### config.mk
export PLATFORM = ihp-sg13g2
export DESIGN_NAME = muldiv_sequencer
export DESIGN_NICKNAME = d
export VERILOG_FILES = /design/src/rtl/muldiv_sequencer.sv
export SDC_FILE = /design/constraint.sdc
export NUM_CORES = 1
export LEC_CHECK = 0
export ABC_AREA = 1
export BUFFER_PORTS_ARGS = -buffer_cell sg13g2_buf_2
export CAP_MARGIN = 20
export CORE_MARGIN = 30
export CORE_UTILIZATION = 35
export DETAILED_ROUTE_END_ITERATION = 7
export GPL_TIMING_DRIVEN = 1
export MAX_ROUTING_LAYER = Metal4
export PLACE_DENSITY_LB_ADDON = 0.3
export SYNTH_ARGS = -nofsm -noshare
export SYNTH_HDL_FRONTEND = slang
export SYNTH_SLANG_ARGS = --single-unit
### constraint.sdc
create_clock -name clk -period 1.8 [get_ports clk]
set_input_delay 0.18 -clock clk [delete_from_list [all_inputs] [get_ports clk]]
set_output_delay 0.18 -clock clk [all_outputs]
set_load 0.05 [all_outputs]
### src/rtl/muldiv_sequencer.sv
// Sequences the shared MULT and DIV units for the Control FSM: start pulse,
// wait for the unit's stop flag, then a single HI/LO write, exception or timeout.
module muldiv_sequencer #(
    parameter int TIMEOUT = 40,
    parameter int CW      = 6
) (
    input  logic          clk,
    input  logic          reset,
    input  logic          req_mult,
    input  logic          req_div,
    input  logic          abort,
    input  logic          mult_stop,
    input  logic          div_stop,
    input  logic          div_zero,
    output logic          ctrl_mult,
    output logic          ctrl_div,
    output logic          ctrl_hilo,
    output logic          hi_lo_write,
    output logic          busy,
    output logic          done,
    output logic          div_zero_exc,
    output logic          timeout_err,
    output logic [CW-1:0] last_cycles
);

    typedef enum logic [2:0] {
        IDLE  = 3'd0,
        START = 3'd1,
        WAIT  = 3'd2,
        WRITE = 3'd3,
        DONE  = 3'd4,
        EXC   = 3'd5,
        TERR  = 3'd6
    } state_t;

    localparam logic [CW-1:0] CNT_LAST = CW'(TIMEOUT - 1);
    localparam logic [CW-1:0] CNT_MAX  = '1;

    state_t        state_q, state_d;
    logic [CW-1:0] cnt_q, cnt_d;
    logic          op_q, op_d;
    logic [CW-1:0] last_cycles_q, last_cycles_d;
    logic          ctrl_mult_q, ctrl_mult_d;
    logic          ctrl_div_q, ctrl_div_d;
    logic          ctrl_hilo_q, ctrl_hilo_d;
    logic          hi_lo_write_q, hi_lo_write_d;
    logic          busy_q, busy_d;
    logic          done_q, done_d;
    logic          div_zero_exc_q, div_zero_exc_d;
    logic          timeout_err_q, timeout_err_d;
    logic          sel_stop;

    // Only the unit that was started may end the wait; the other flag is ignored.
    assign sel_stop = op_q ? mult_stop : div_stop;

    always_comb begin
        state_d       = state_q;
        cnt_d         = cnt_q;
        op_d          = op_q;
        last_cycles_d = last_cycles_q;

        case (state_q)
            IDLE: begin
                if (req_mult) begin
                    state_d = START;
                    op_d    = 1'b1;
                end else if (req_div) begin
                    state_d = START;
                    op_d    = 1'b0;
                end
            end
            START: begin
                cnt_d   = '0;
                state_d = WAIT;
            end
            WAIT: begin
                cnt_d = (cnt_q == CNT_MAX) ? cnt_q : cnt_q + CW'(1);
                if (abort) begin
                    state_d = IDLE;
                end else if (sel_stop) begin
                    if (!op_q && div_zero) begin
                        state_d = EXC;
                    end else begin
                        state_d       = WRITE;
                        last_cycles_d = cnt_q + CW'(1);
                    end
                end else if (cnt_q == CNT_LAST) begin
                    state_d = TERR;
                end
            end
            WRITE:   state_d = DONE;
            DONE:    state_d = IDLE;
            EXC:     state_d = IDLE;
            TERR:    state_d = IDLE;
            default: state_d = IDLE;
        endcase

        // Outputs are decoded from the next state so they appear registered.
        ctrl_mult_d    = (state_d == START) && op_d;
        ctrl_div_d     = (state_d == START) && !op_d;
        ctrl_hilo_d    = (state_d == START) ? op_d : ctrl_hilo_q;
        hi_lo_write_d  = (state_d == WRITE);
        busy_d         = (state_d == START) || (state_d == WAIT) || (state_d == WRITE);
        done_d         = (state_d == DONE);
        div_zero_exc_d = (state_d == EXC);
        timeout_err_d  = (state_d == TERR);
    end

    always_ff @(posedge clk or posedge reset) begin
        if (reset) begin
            state_q        <= IDLE;
            cnt_q          <= '0;
            op_q           <= 1'b0;
            last_cycles_q  <= '0;
            ctrl_mult_q    <= 1'b0;
            ctrl_div_q     <= 1'b0;
            ctrl_hilo_q    <= 1'b0;
            hi_lo_write_q  <= 1'b0;
            busy_q         <= 1'b0;
            done_q         <= 1'b0;
            div_zero_exc_q <= 1'b0;
            timeout_err_q  <= 1'b0;
        end else begin
            state_q        <= state_d;
            cnt_q          <= cnt_d;
            op_q           <= op_d;
            last_cycles_q  <= last_cycles_d;
            ctrl_mult_q    <= ctrl_mult_d;
            ctrl_div_q     <= ctrl_div_d;
            ctrl_hilo_q    <= ctrl_hilo_d;
            hi_lo_write_q  <= hi_lo_write_d;
            busy_q         <= busy_d;
            done_q         <= done_d;
            div_zero_exc_q <= div_zero_exc_d;
            timeout_err_q  <= timeout_err_d;
        end
    end

    assign ctrl_mult    = ctrl_mult_q;
    assign ctrl_div     = ctrl_div_q;
    assign ctrl_hilo    = ctrl_hilo_q;
    assign hi_lo_write  = hi_lo_write_q;
    assign busy         = busy_q;
    assign done         = done_q;
    assign div_zero_exc = div_zero_exc_q;
    assign timeout_err  = timeout_err_q;
    assign last_cycles  = last_cycles_q;

endmodule

# == Yosys cells after proc, flatten, opt, wreduce, memory -nomap -nowiden ==
# Index checks and enable logic that the tools add are counted.
# op_classes
add_sub_neg,1
reduce_logical,11
n_eq_ne,12
n_bitwise,2
mux,13
# op_table
op,n
$mux W3,6
$eq A3 B2 Y1 const B,4
$eq A6 B6 Y1 const B,2
$pmux W3 S4,1
$pmux W6 S2,1
$eq A3 B3 Y1 const B,3
$add A6 B1 Y6 const B,1
$eq A3 B1 Y1 const B,2
$mux W6,1
$mux W1,4
$reduce_and A4 Y1,1
$logic_and A1 B1 Y1,3
$logic_not A3 Y1,1
$logic_not A1 Y1,2
$logic_or A1 B1 Y1,2
$ne A2 B2 Y1 const B,1
$not A1 Y1,2
$reduce_and A2 Y1,1
$reduce_bool A2 Y1,1
# word_totals
in_bits,8
out_inout_bits,14
register_bits,24

# == Depth between registers and ports, before layout ==
# Gate-level depths: netlist (run 1).
# logic_depth
depth_word,9
ltp_mapped,10

# == Worst setup path before layout (run 1) ==
# No wires, ideal clock.
# synth_path
path_type,register -> register
from,register state_q[1]
to,register last_cycles_q[0] (netlist: last_cycles[0])
period_less_slack_ps,1030
path_stages_with_launch,9
t_arrival_ps,909
path_slack_ps,770
t_required_ps,1679
path_cell_list,dfrbpq_1 -> inv_4 -> nor3_2 -> nand2b_2 -> o21ai_1 -> buf_4 -> nand2_2 -> nand2_1 -> nand2_1
# synth_via
elab_chain_cells,2
# synth_lines
item,line,rtl
from (decl),39,"state_t state_q, state_d;"
from (signal assigned),124,state_q <= state_d;
$eq A3 B2 Y1,62,case (state_q)
$reduce_and A4 Y1 (no line),--,
to (signal assigned),127,last_cycles_q <= last_cycles_d;
to (decl),42,"logic [CW-1:0] last_cycles_q, last_cycles_d;"
# No other way between the ends.
# A chain may end at the register's enable or synchronous reset.

# == Worst setup path in the final report (run 1) ==
# Same ends and word-level chain as after synthesis.

==> results of run 1 <==
[power groups by stage]
stage          Sequential (mW)  Clock (mW)  Combinational [mW]
6_report                 0.991       0.208               0.529
3_3_place_gp             0.998           0               0.533
4_1_cts                  0.992       0.216               0.538
5_1_grt                   1.00       0.237               0.583
2_1_floorplan             1.12           0               0.273
3_5_place_dp              1.00           0               0.536
[kinds of logic (layout without fill, tap and decap cells)]
| kind of cell | Yosys count | after routing |
|---|---|---|
| simple gates | 55 | 55 |
| flops | 24 | 24 |
| xor+xnor | 5 | 5 |
| buf+inv | 19 | 49 |
| compound gates | 13 | 13 |
[per-layer routing]
layer | vias up | share of wire
Metal5 | - | 0
Metal4 | 0 | 0.0048
Metal3 | 4 | 0.40
Metal2 | 321 | 0.59
Metal1 | 445 | -
[cell usage in the layout (no fill, tap or decap), drive strengths merged, types with 3 or more instances in the layout]
cell type | Yosys | final
nand3 | 7 | 7
o21ai | 8 | 8
nand2 | 33 | 33
nor3 | 4 | 4
nor2b | 3 | 3
dfrbpq | 24 | 24
nor2 | 4 | 4
xnor2 | 4 | 4
buf | 1 | 31
inv | 18 | 18
a21oi | 3 | 3
[cells in the mapped netlist]
library cell / count / share of area
nor3_2: 1 / 0.0084
xor2_1: 1 / 0.0074
nand2b_2: 1 / 0.0074
nor2_1: 4 / 0.015
dfrbpq_1: 24 / 0.60
xnor2_1: 4 / 0.030
nand2_1: 29 / 0.11
inv_4: 1 / 0.0056
buf_4: 1 / 0.0074
nor2b_1: 3 / 0.014
nor3_1: 3 / 0.014
nand2b_1: 1 / 0.0046
nand3_1: 7 / 0.032
and2_1: 1 / 0.0046
and3_1: 1 / 0.0065
inv_1: 17 / 0.047
nand2_2: 4 / 0.022
o21ai_1: 8 / 0.037
a21oi_1: 3 / 0.014
a21o_1: 2 / 0.013
[layout make-up]
class | count | area, um^2 | area share
clock buffers | 5 | 72.58 | 0.03241
inverters | 18 | 103.4 | 0.04619
multi-input cells | 73 | 660.4 | 0.2950
flip-flops and latches | 24 | 1176 | 0.5251
repair buffers | 26 | 226.8 | 0.1013
[critical path: stages (launching register included)]
cell	delay, ns
dfrbpq_1	0.23
inv_4	0.04
nor3_2	0.20
nand2b_2	0.09
o21ai_1	0.21
buf_1	0.20
nand2_2	0.13
nand2_1	0.06
nand2_1	0.05
[worst min-delay path by stage]
stage                                          start                         end  cells after the start
after CTS                                   req_mult          ctrl_div$_DFF_PP0_                      2
after floorplan                             req_mult          ctrl_div$_DFF_PP0_                      1
after global routing                        req_mult          ctrl_div$_DFF_PP0_                      2
after global placement    last_cycles[3]$_DFFE_PP0P_  last_cycles[3]$_DFFE_PP0P_                      2
final                                       req_mult          ctrl_div$_DFF_PP0_                      2
after detailed placement  last_cycles[1]$_DFFE_PP0P_  last_cycles[1]$_DFFE_PP0P_                      2
[stage by stage]
| stage | cells | power, mW | setup slack, ns | hold slack [ns] |
|---|---|---|---|---|
| floorplan | 116 | 1.398 | 0.7703 | 0.2359 |
| global placement | 141 | 1.531 | 0.5751 | 0.2751 |
| detailed placement | 141 | 1.538 | 0.4936 | 0.2792 |
| CTS | 146 | 1.746 | 0.4870 | 0.1012 |
| global route | 146 | 1.821 | 0.3773 | 0.09235 |
| finish | 146 | 1.729 | 0.4848 | 0.1089 |
==> impl_metrics.env, run 1 <==
export IMPL_status="completed"
export IMPL_p_int_mw=1.202
export IMPL_crit_arrival_ns=1.39
export IMPL_synth_xor_xnor_area_share=0.03714
export IMPL_clock_sinks=24
export IMPL_grt_overflow=0
export IMPL_p_switching_uw=526.1
export IMPL_first_pass_iters=4
export IMPL_endpoint="last_cycles[0]$_DFFE_PP0P_"
export IMPL_period_needed_ns=1.315
export IMPL_drv_fanout=0
export IMPL_clkPwrFrac=0.120
export IMPL_cts_buffer_depth=2
export IMPL_die_h_um=134.7
export IMPL_vias=770
export IMPL_cts_buffers=5
export IMPL_dieArea_um2=18150
export IMPL_cp_start_kind="flip-flop"
export IMPL_clkSlewWorstSetupHoldPaths_ns=0.04
export IMPL_dp_final_hpwl_um=2574
export IMPL_yosysSeqAreaShare=0.6017
export IMPL_coreArea_um2=5343
export IMPL_gp_congestion=0.5743
export IMPL_synth_comb_area_leader="simple AND/OR/NAND/NOR gates"
export IMPL_rr_worst_depth=8
export IMPL_area_growth_pct=14.58
export IMPL_wl_per_cell_um=21.31
export IMPL_synth_compound_area_frac=0.06407
export IMPL_synthMuxAreaShare=0
export IMPL_power_frac_comb=0.306
export IMPL_io_buffers=21
export IMPL_antenna_found_initial=0
export IMPL_finalHoldViolations=0
export IMPL_syn_avg_cell_area_um2=16.85
export IMPL_grt_util_metal4=0
export IMPL_synth_nets=124
export IMPL_post_dp_cell_area_um2=2166
export IMPL_wl_metal3_um=1250
export IMPL_drv_cap=0
export IMPL_ys_ff_latch=24
export IMPL_diodes=0
export IMPL_die_x_um=134.7
export IMPL_cts_root_buf="buf_4"
export IMPL_fin_crit_sh=0.7307
export IMPL_worstPathRequired_ns=1.88
export IMPL_p_leak_nw=202.6
export IMPL_drt_metal2_wl_um=1845
export IMPL_taps=0
export IMPL_setup_tns_ns=0
export IMPL_ys_types=20
export IMPL_grt_pass1_vias=840
export IMPL_routed_wl_um=3111
export IMPL_rsz0062_at_grt="false"
export IMPL_slew_headroom=0.9040
export IMPL_final_cell_area_um2=2239
export IMPL_netlist_area_um2=1954
export IMPL_grtUsagemetal2=0.06850
export IMPL_viasPerCell=5.274
export IMPL_r2r_start="state_q[1]$_DFF_PP0_"
export IMPL_rrSetupSlack_ns=0.48
export IMPL_final_util=0.4190
export IMPL_cts_tree="built"
export IMPL_hold_class="in2reg"
export IMPL_num_fill_cells=341
export IMPL_postCtsSetupBuffers=0
export IMPL_gr_usage_metal3=0.04014
export IMPL_syn_inst=116
export IMPL_end_kind="flip-flop"
export IMPL_drive_above_1_share=0.2260
export IMPL_fp_row_count=19
export IMPL_fmax_ghz=0.7603
export IMPL_p_per_area_nw_per_um2=772.1
export IMPL_metal4_wirelength_um=15
export IMPL_grt_max_degree=9
export IMPL_slew_viol_final=0
export IMPL_ir_worst_vdd_mv=3.203
export IMPL_cts_htree_levels=2
export IMPL_drt_iter0_drc=28
export IMPL_finalSetupViolations=0
export IMPL_seqPwrFrac=0.574
export IMPL_busiest_layer="Metal2"
export IMPL_pin_count=22
export IMPL_switching_share=0.3043
export IMPL_clock_latency_ns=0.19
export IMPL_synth_warnings=1
export IMPL_start_util=0.3657
export IMPL_synth_simple_gate_area_share=0.2368
export IMPL_worstPathMaxFanout=8
export IMPL_clock_skew_ns=0.002723
export IMPL_nNetsFinal=156
export IMPL_drc_errors=0
export IMPL_grt_pass1_wl_um=5068
export IMPL_track_usage=0.03656
export IMPL_drtAntennaViolNets=0
export IMPL_cts_repair_resized=0
export IMPL_postCtsHoldBufs=0
export IMPL_tightest_slew_ns=0.2406
export IMPL_worstSetupPathType="reg2reg"
export IMPL_r2r_end="last_cycles[0]$_DFFE_PP0P_"
export IMPL_startpoint="state_q[1]$_DFF_PP0_"
Note: power is estimated with default switching activity, not from simulation.
==> run 2: changes to the inputs <==
- clock period: 1.8 -> 1.2 ns (I/O delays scaled with it)
==> impl_metrics.env, run 2 (synthesized netlist as in run 1, its figures left out) <==
export IMPL_status="completed"
export IMPL_drt_iter0_drc=28
export IMPL_crit_arrival_ns=1.14
export IMPL_die_x_um=134.7
export IMPL_slew_viol_final=0
export IMPL_drtAntennaViolNets=0
export IMPL_finalSetupViolations=0
export IMPL_wl_metal3_um=1297
export IMPL_drive_above_1_share=0.2365
export IMPL_dp_cells=143
export IMPL_grt_overflow=0
export IMPL_wl_per_cell_um=21.68
export IMPL_gp_congestion=0.5737
export IMPL_fmax_ghz=0.9237
export IMPL_cts_buffers=5
export IMPL_drt_metal2_wl_um=1892
export IMPL_grt_max_degree=9
export IMPL_period_needed_ns=1.083
export IMPL_num_fill_cells=329
export IMPL_start_util=0.3657
export IMPL_cp_start_kind="flip-flop"
export IMPL_routed_wl_um=3208
export IMPL_drv_cap=0
export IMPL_pin_count=22
export IMPL_clock_skew_ns=0.002481
export IMPL_fin_crit_sh=0.9021
export IMPL_first_pass_iters=4
export IMPL_die_h_um=134.7
export IMPL_viasPerCell=5.412
export IMPL_setup_ws_ns=0.1175
export IMPL_regArea_um2=1176
export IMPL_cp_slowest_cell="dfrbpq_1"
export IMPL_worstPathCellList="nand2_2 > nor2_2 > inv_1 > nor2_1 > nand2_2 > o21ai_1 > nand2_2 > o21ai_1"
export IMPL_final_cell_mix="nand2_1, dfrbpq_1, buf_2, inv_1, o21ai_1"
export IMPL_multiInputGateArea_um2=667.7
export IMPL_tightest_slew_ns=0.2337
export IMPL_final_cell_area_um2=2261
export IMPL_fp_row_count=19
export IMPL_dieArea_um2=18150
export IMPL_cts_htree_levels=2
export IMPL_p_per_area_nw_per_um2=1154
export IMPL_pre_cts_slack_ns=0.06706
export IMPL_nNetsFinal=158
export IMPL_slew_headroom=0.9068
export IMPL_grt_pass1_wl_um=5104
export IMPL_track_usage=0.03687
export IMPL_coreArea_um2=5343
export IMPL_clock_sinks=24
export IMPL_finalHoldViolations=0
export IMPL_worstSetupPathType="reg2reg"
export IMPL_drc_errors=0
export IMPL_crit_family="simple AND/OR/NAND/NOR gates"
export IMPL_grt_pass1_vias=854
export IMPL_critPathMaxStageDelay_ns=0.21
export IMPL_dp_final_hpwl_um=2630
export IMPL_area_growth_pct=15.69
export IMPL_drv_fanout=0
export IMPL_worstPathMaxFanout=6
export IMPL_worstPathRequired_ns=1.26
export IMPL_ir_worst_vdd_mv=4.950
export IMPL_rsz0062_at_grt="false"
export IMPL_cts_root_buf="buf_4"
export IMPL_post_dp_cell_area_um2=2181
export IMPL_vias=801
export IMPL_end_kind="flip-flop"
export IMPL_postCtsHoldBufs=0
export IMPL_timing_critical_path_mode_cell="nand2_2"
export IMPL_diodes=0
export IMPL_cts_buffer_depth=2
export IMPL_final_common_cell="nand2_1"
export IMPL_cts_tree="built"
export IMPL_taps=0
export IMPL_hold_class="in2reg"
export IMPL_worst_path_buf_inv=1
export IMPL_clock_latency_ns=0.19
export IMPL_final_util=0.4231
export IMPL_setup_tns_ns=0
export IMPL_io_buffers=21
export IMPL_antenna_found_initial=0
export IMPL_p_leak_nw=202.9
export IMPL_fin_cells=148
export IMPL_clkSlewWorstSetupHoldPaths_ns=0.04
export IMPL_metal4_wirelength_um=18
-- run 2: path summary, 6_finish.rpt --
| path | cells past startpoint | start | end | slack [ns] |
|---|---|---|---|---|
| max | 8 | cnt_q[0]$_DFFE_PP0P_ | cnt_q[2]$_DFFE_PP0P_ | 0.12 |
| min | 2 | req_mult | ctrl_div$_DFF_PP0_ | 0.05 |
| max reg2reg | 8 | cnt_q[0]$_DFFE_PP0P_ | cnt_q[2]$_DFFE_PP0P_ | 0.12 |
| min reg2reg | 2 | last_cycles[3]$_DFFE_PP0P_ | last_cycles[3]$_DFFE_PP0P_ | 0.29 |
| max in group asynchronous | 3 | reset | state_q[0]$_DFF_PP0_ | 0.68 |
| min in group asynchronous | 2 | reset | busy$_DFF_PP0_ | 0.22 |
-- run 2: report_power, final --
| part | internal (mW) | total, mW | switching [mW] |
|---|---|---|---|
| combinational | 0.257 | 0.810 | 0.553 |
| sequential | 1.40 | 1.49 | 0.0854 |
| clock | 0.153 | 0.310 | 0.157 |
| total | 1.81 | 2.61 | 0.795 |
-- run 2: metrics by stage --
| stage | hold WS (ns) | total power [mW] |
|---|---|---|
| floorplan | 0.1759 | 2.097 |
| global placement | 0.2449 | 2.311 |
| detailed placement | 0.2448 | 2.326 |
| CTS | 0.03828 | 2.641 |
| global route | 0.02802 | 2.756 |
| finish | 0.04809 | 2.608 |
-- run 2: cell type report --
class | count | share of cell area
Sequential cell | 24 | 0.5201
Multi-Input combinational cell | 73 | 0.2953
Timing Repair Buffer | 28 | 0.1067
Inverter | 18 | 0.04575
Clock buffer | 5 | 0.03210
-- run 2: per-layer routing --
metal	part of all wire	up-vias	GRT usage
Metal4	0.0056	0	0
Metal3	0.40	5	0.03975
Metal2	0.59	346	0.07003
Metal5	0	-	-
Metal1	-	450	-
-- run 2: worst register-to-register path: cells and delay by family, from the launching register on --
kind	cells	stage delay (ns)
buffers and inverters	1	0.04
flip-flops	1	0.21
AO/OA/AOI/OAI	2	0.23
AND/OR/NAND/NOR	5	0.47
-- run 2: timing repair --
| item | 4_1_cts | 5_1_grt |
|---|---|---|
| setup buffers | 0 | 0 |
| resized for setup | 0 | 2 |
| endpoints found under the setup margin | 0 | 8 |
==> run 3: changes to the inputs <==
- MAX_ROUTING_LAYER: Metal4 -> default
==> impl_metrics.env, run 3 (synthesized netlist as in run 1, its figures left out) <==
export IMPL_pre_cts_slack_ns=0.06706
export IMPL_dieArea_um2=18150
export IMPL_rsz0062_at_grt="false"
export IMPL_rr_worst_depth=8
export IMPL_viasPerCell=5.392
export IMPL_top_layer_used="Metal4"
export IMPL_crit_arrival_ns=1.14
export IMPL_num_fill_cells=329
export IMPL_worstPathMaxFanout=6
export IMPL_worstHoldStart="req_mult"
export IMPL_gp_congestion=0.4678
export IMPL_final_cell_area_um2=2261
export IMPL_ir_worst_vdd_mv=4.951
export IMPL_hold_depth=2
export IMPL_grt_max_degree=9
export IMPL_drc_errors=0
export IMPL_cts_htree_levels=2
export IMPL_rrSetupSlack_ns=0.12
export IMPL_hold_ws_ns=0.04808
export IMPL_cts_root_buf="buf_4"
export IMPL_wl_per_cell_um=21.70
export IMPL_clock_sinks=24
export IMPL_timing_critical_path_mode_cell="nand2_2"
export IMPL_taps=0
export IMPL_worstPathRequired_ns=1.26
export IMPL_grt_overflow=0
export IMPL_hold_class="in2reg"
export IMPL_track_usage=0.02658
export IMPL_pin_count=22
export IMPL_p_leak_nw=202.9
export IMPL_grt_pass1_wl_um=5090
export IMPL_final_cell_mix="nand2_1, dfrbpq_1, buf_2, inv_1, o21ai_1"
export IMPL_first_pass_iters=4
export IMPL_worstSetupPathType="reg2reg"
export IMPL_coreArea_um2=5343
export IMPL_die_h_um=134.7
export IMPL_final_common_cell="nand2_1"
export IMPL_grt_pass1_vias=848
export IMPL_drtAntennaViolNets=0
export IMPL_drive_above_1_share=0.2365
export IMPL_antenna_found_initial=0
export IMPL_postCtsHoldBufs=0
export IMPL_finalSetupViolations=0
export IMPL_post_dp_cell_area_um2=2181
export IMPL_metal4_wirelength_um=26
export IMPL_dp_final_hpwl_um=2630
export IMPL_diodes=0
export IMPL_fp_row_count=19
export IMPL_worstPathCellList="nand2_2 > nor2_2 > inv_1 > nor2_1 > nand2_2 > o21ai_1 > nand2_2 > o21ai_1"
export IMPL_hold_end="ctrl_div$_DFF_PP0_"
export IMPL_drt_metal2_wl_um=1876
export IMPL_io_buffers=21
export IMPL_fin_crit_sh=0.9018
export IMPL_start_util=0.3657
export IMPL_finalHoldViolations=0
export IMPL_drt_iter0_drc=24
export IMPL_critPathMaxStageDelay_ns=0.21
export IMPL_postCtsSetupBuffers=0
export IMPL_setup_ws_ns=0.1178
export IMPL_wl_metal3_um=1309
export IMPL_tightest_slew_ns=0.2385
export IMPL_slew_headroom=0.9049
export IMPL_drv_fanout=0
export IMPL_clock_skew_ns=0.002923
export IMPL_cp_start_kind="flip-flop"
export IMPL_setup_tns_ns=0
export IMPL_routed_wl_um=3211
export IMPL_p_per_area_nw_per_um2=1154
export IMPL_r2r_end="cnt_q[2]$_DFFE_PP0P_"
export IMPL_vias=798
export IMPL_end_kind="flip-flop"
export IMPL_cts_buffers=5
export IMPL_die_x_um=134.7
export IMPL_period_needed_ns=1.082
export IMPL_cts_repair_resized=0
export IMPL_cts_tree="built"
export IMPL_clock_latency_ns=0.19
export IMPL_r2r_start="cnt_q[0]$_DFFE_PP0P_"
export IMPL_cts_buffer_depth=2
export IMPL_area_growth_pct=15.69
export IMPL_fmax_ghz=0.9240
export IMPL_clkSlewWorstSetupHoldPaths_ns=0.04
export IMPL_status="completed"
export IMPL_slew_viol_final=0
export IMPL_drv_cap=0
export IMPL_cp_slowest_cell="dfrbpq_1"
export IMPL_nNetsFinal=158
run 3: worst max-delay path by stage:
stage,start,cells after the start,to
global route,cnt_q[0]$_DFFE_PP0P_,8,cnt_q[1]$_DFFE_PP0P_
global placement,cnt_q[0]$_DFFE_PP0P_,8,cnt_q[3]$_DFFE_PP0P_
finish,cnt_q[0]$_DFFE_PP0P_,8,cnt_q[2]$_DFFE_PP0P_
CTS,cnt_q[1]$_DFFE_PP0P_,8,cnt_q[1]$_DFFE_PP0P_
floorplan,state_q[1]$_DFF_PP0_,8,last_cycles[0]$_DFFE_PP0P_
detailed placement,cnt_q[1]$_DFFE_PP0P_,8,cnt_q[1]$_DFFE_PP0P_
run 3: critical path, delay by kind of cell, from the launching register on:
kind	cells	cell delay, ns
buffers and inverters	1	0.04
DFF	1	0.21
AOI/OAI and AO/OA	2	0.23
and+or+nand+nor	5	0.47
run 3: through the flow:
stage,total power [mW],utilization,cells
floorplan,2.097,-,116
global placement,2.311,0.4081,143
detailed placement,2.326,0.4081,143
CTS,2.641,0.4217,148
global route,2.756,0.4231,148
finish,2.609,0.4231,148
run 3: cell type report:
| type | instances | area [um^2] | share of cell area |
|---|---|---|---|
| clock buffer | 5 | 72.58 | 0.03210 |
| inverter | 18 | 103.4 | 0.04575 |
| multi-input combinational | 73 | 667.7 | 0.2953 |
| sequential | 24 | 1176 | 0.5201 |
| timing repair buffer | 28 | 241.3 | 0.1067 |
run 3: routing by layer:
layer | vias to the layer above | global-route usage
Metal1 | 450 | -
Metal2 | 341 | 0.07003
Metal3 | 7 | 0.03975
Metal4 | 0 | 0
Metal5 | - | 0
run 3: power breakdown:
| part | switching (mW) | total (mW) | internal [mW] |
|---|---|---|---|
| logic | 0.555 | 0.812 | 0.257 |
| registers | 0.0842 | 1.49 | 1.40 |
| clock network | 0.157 | 0.311 | 0.153 |
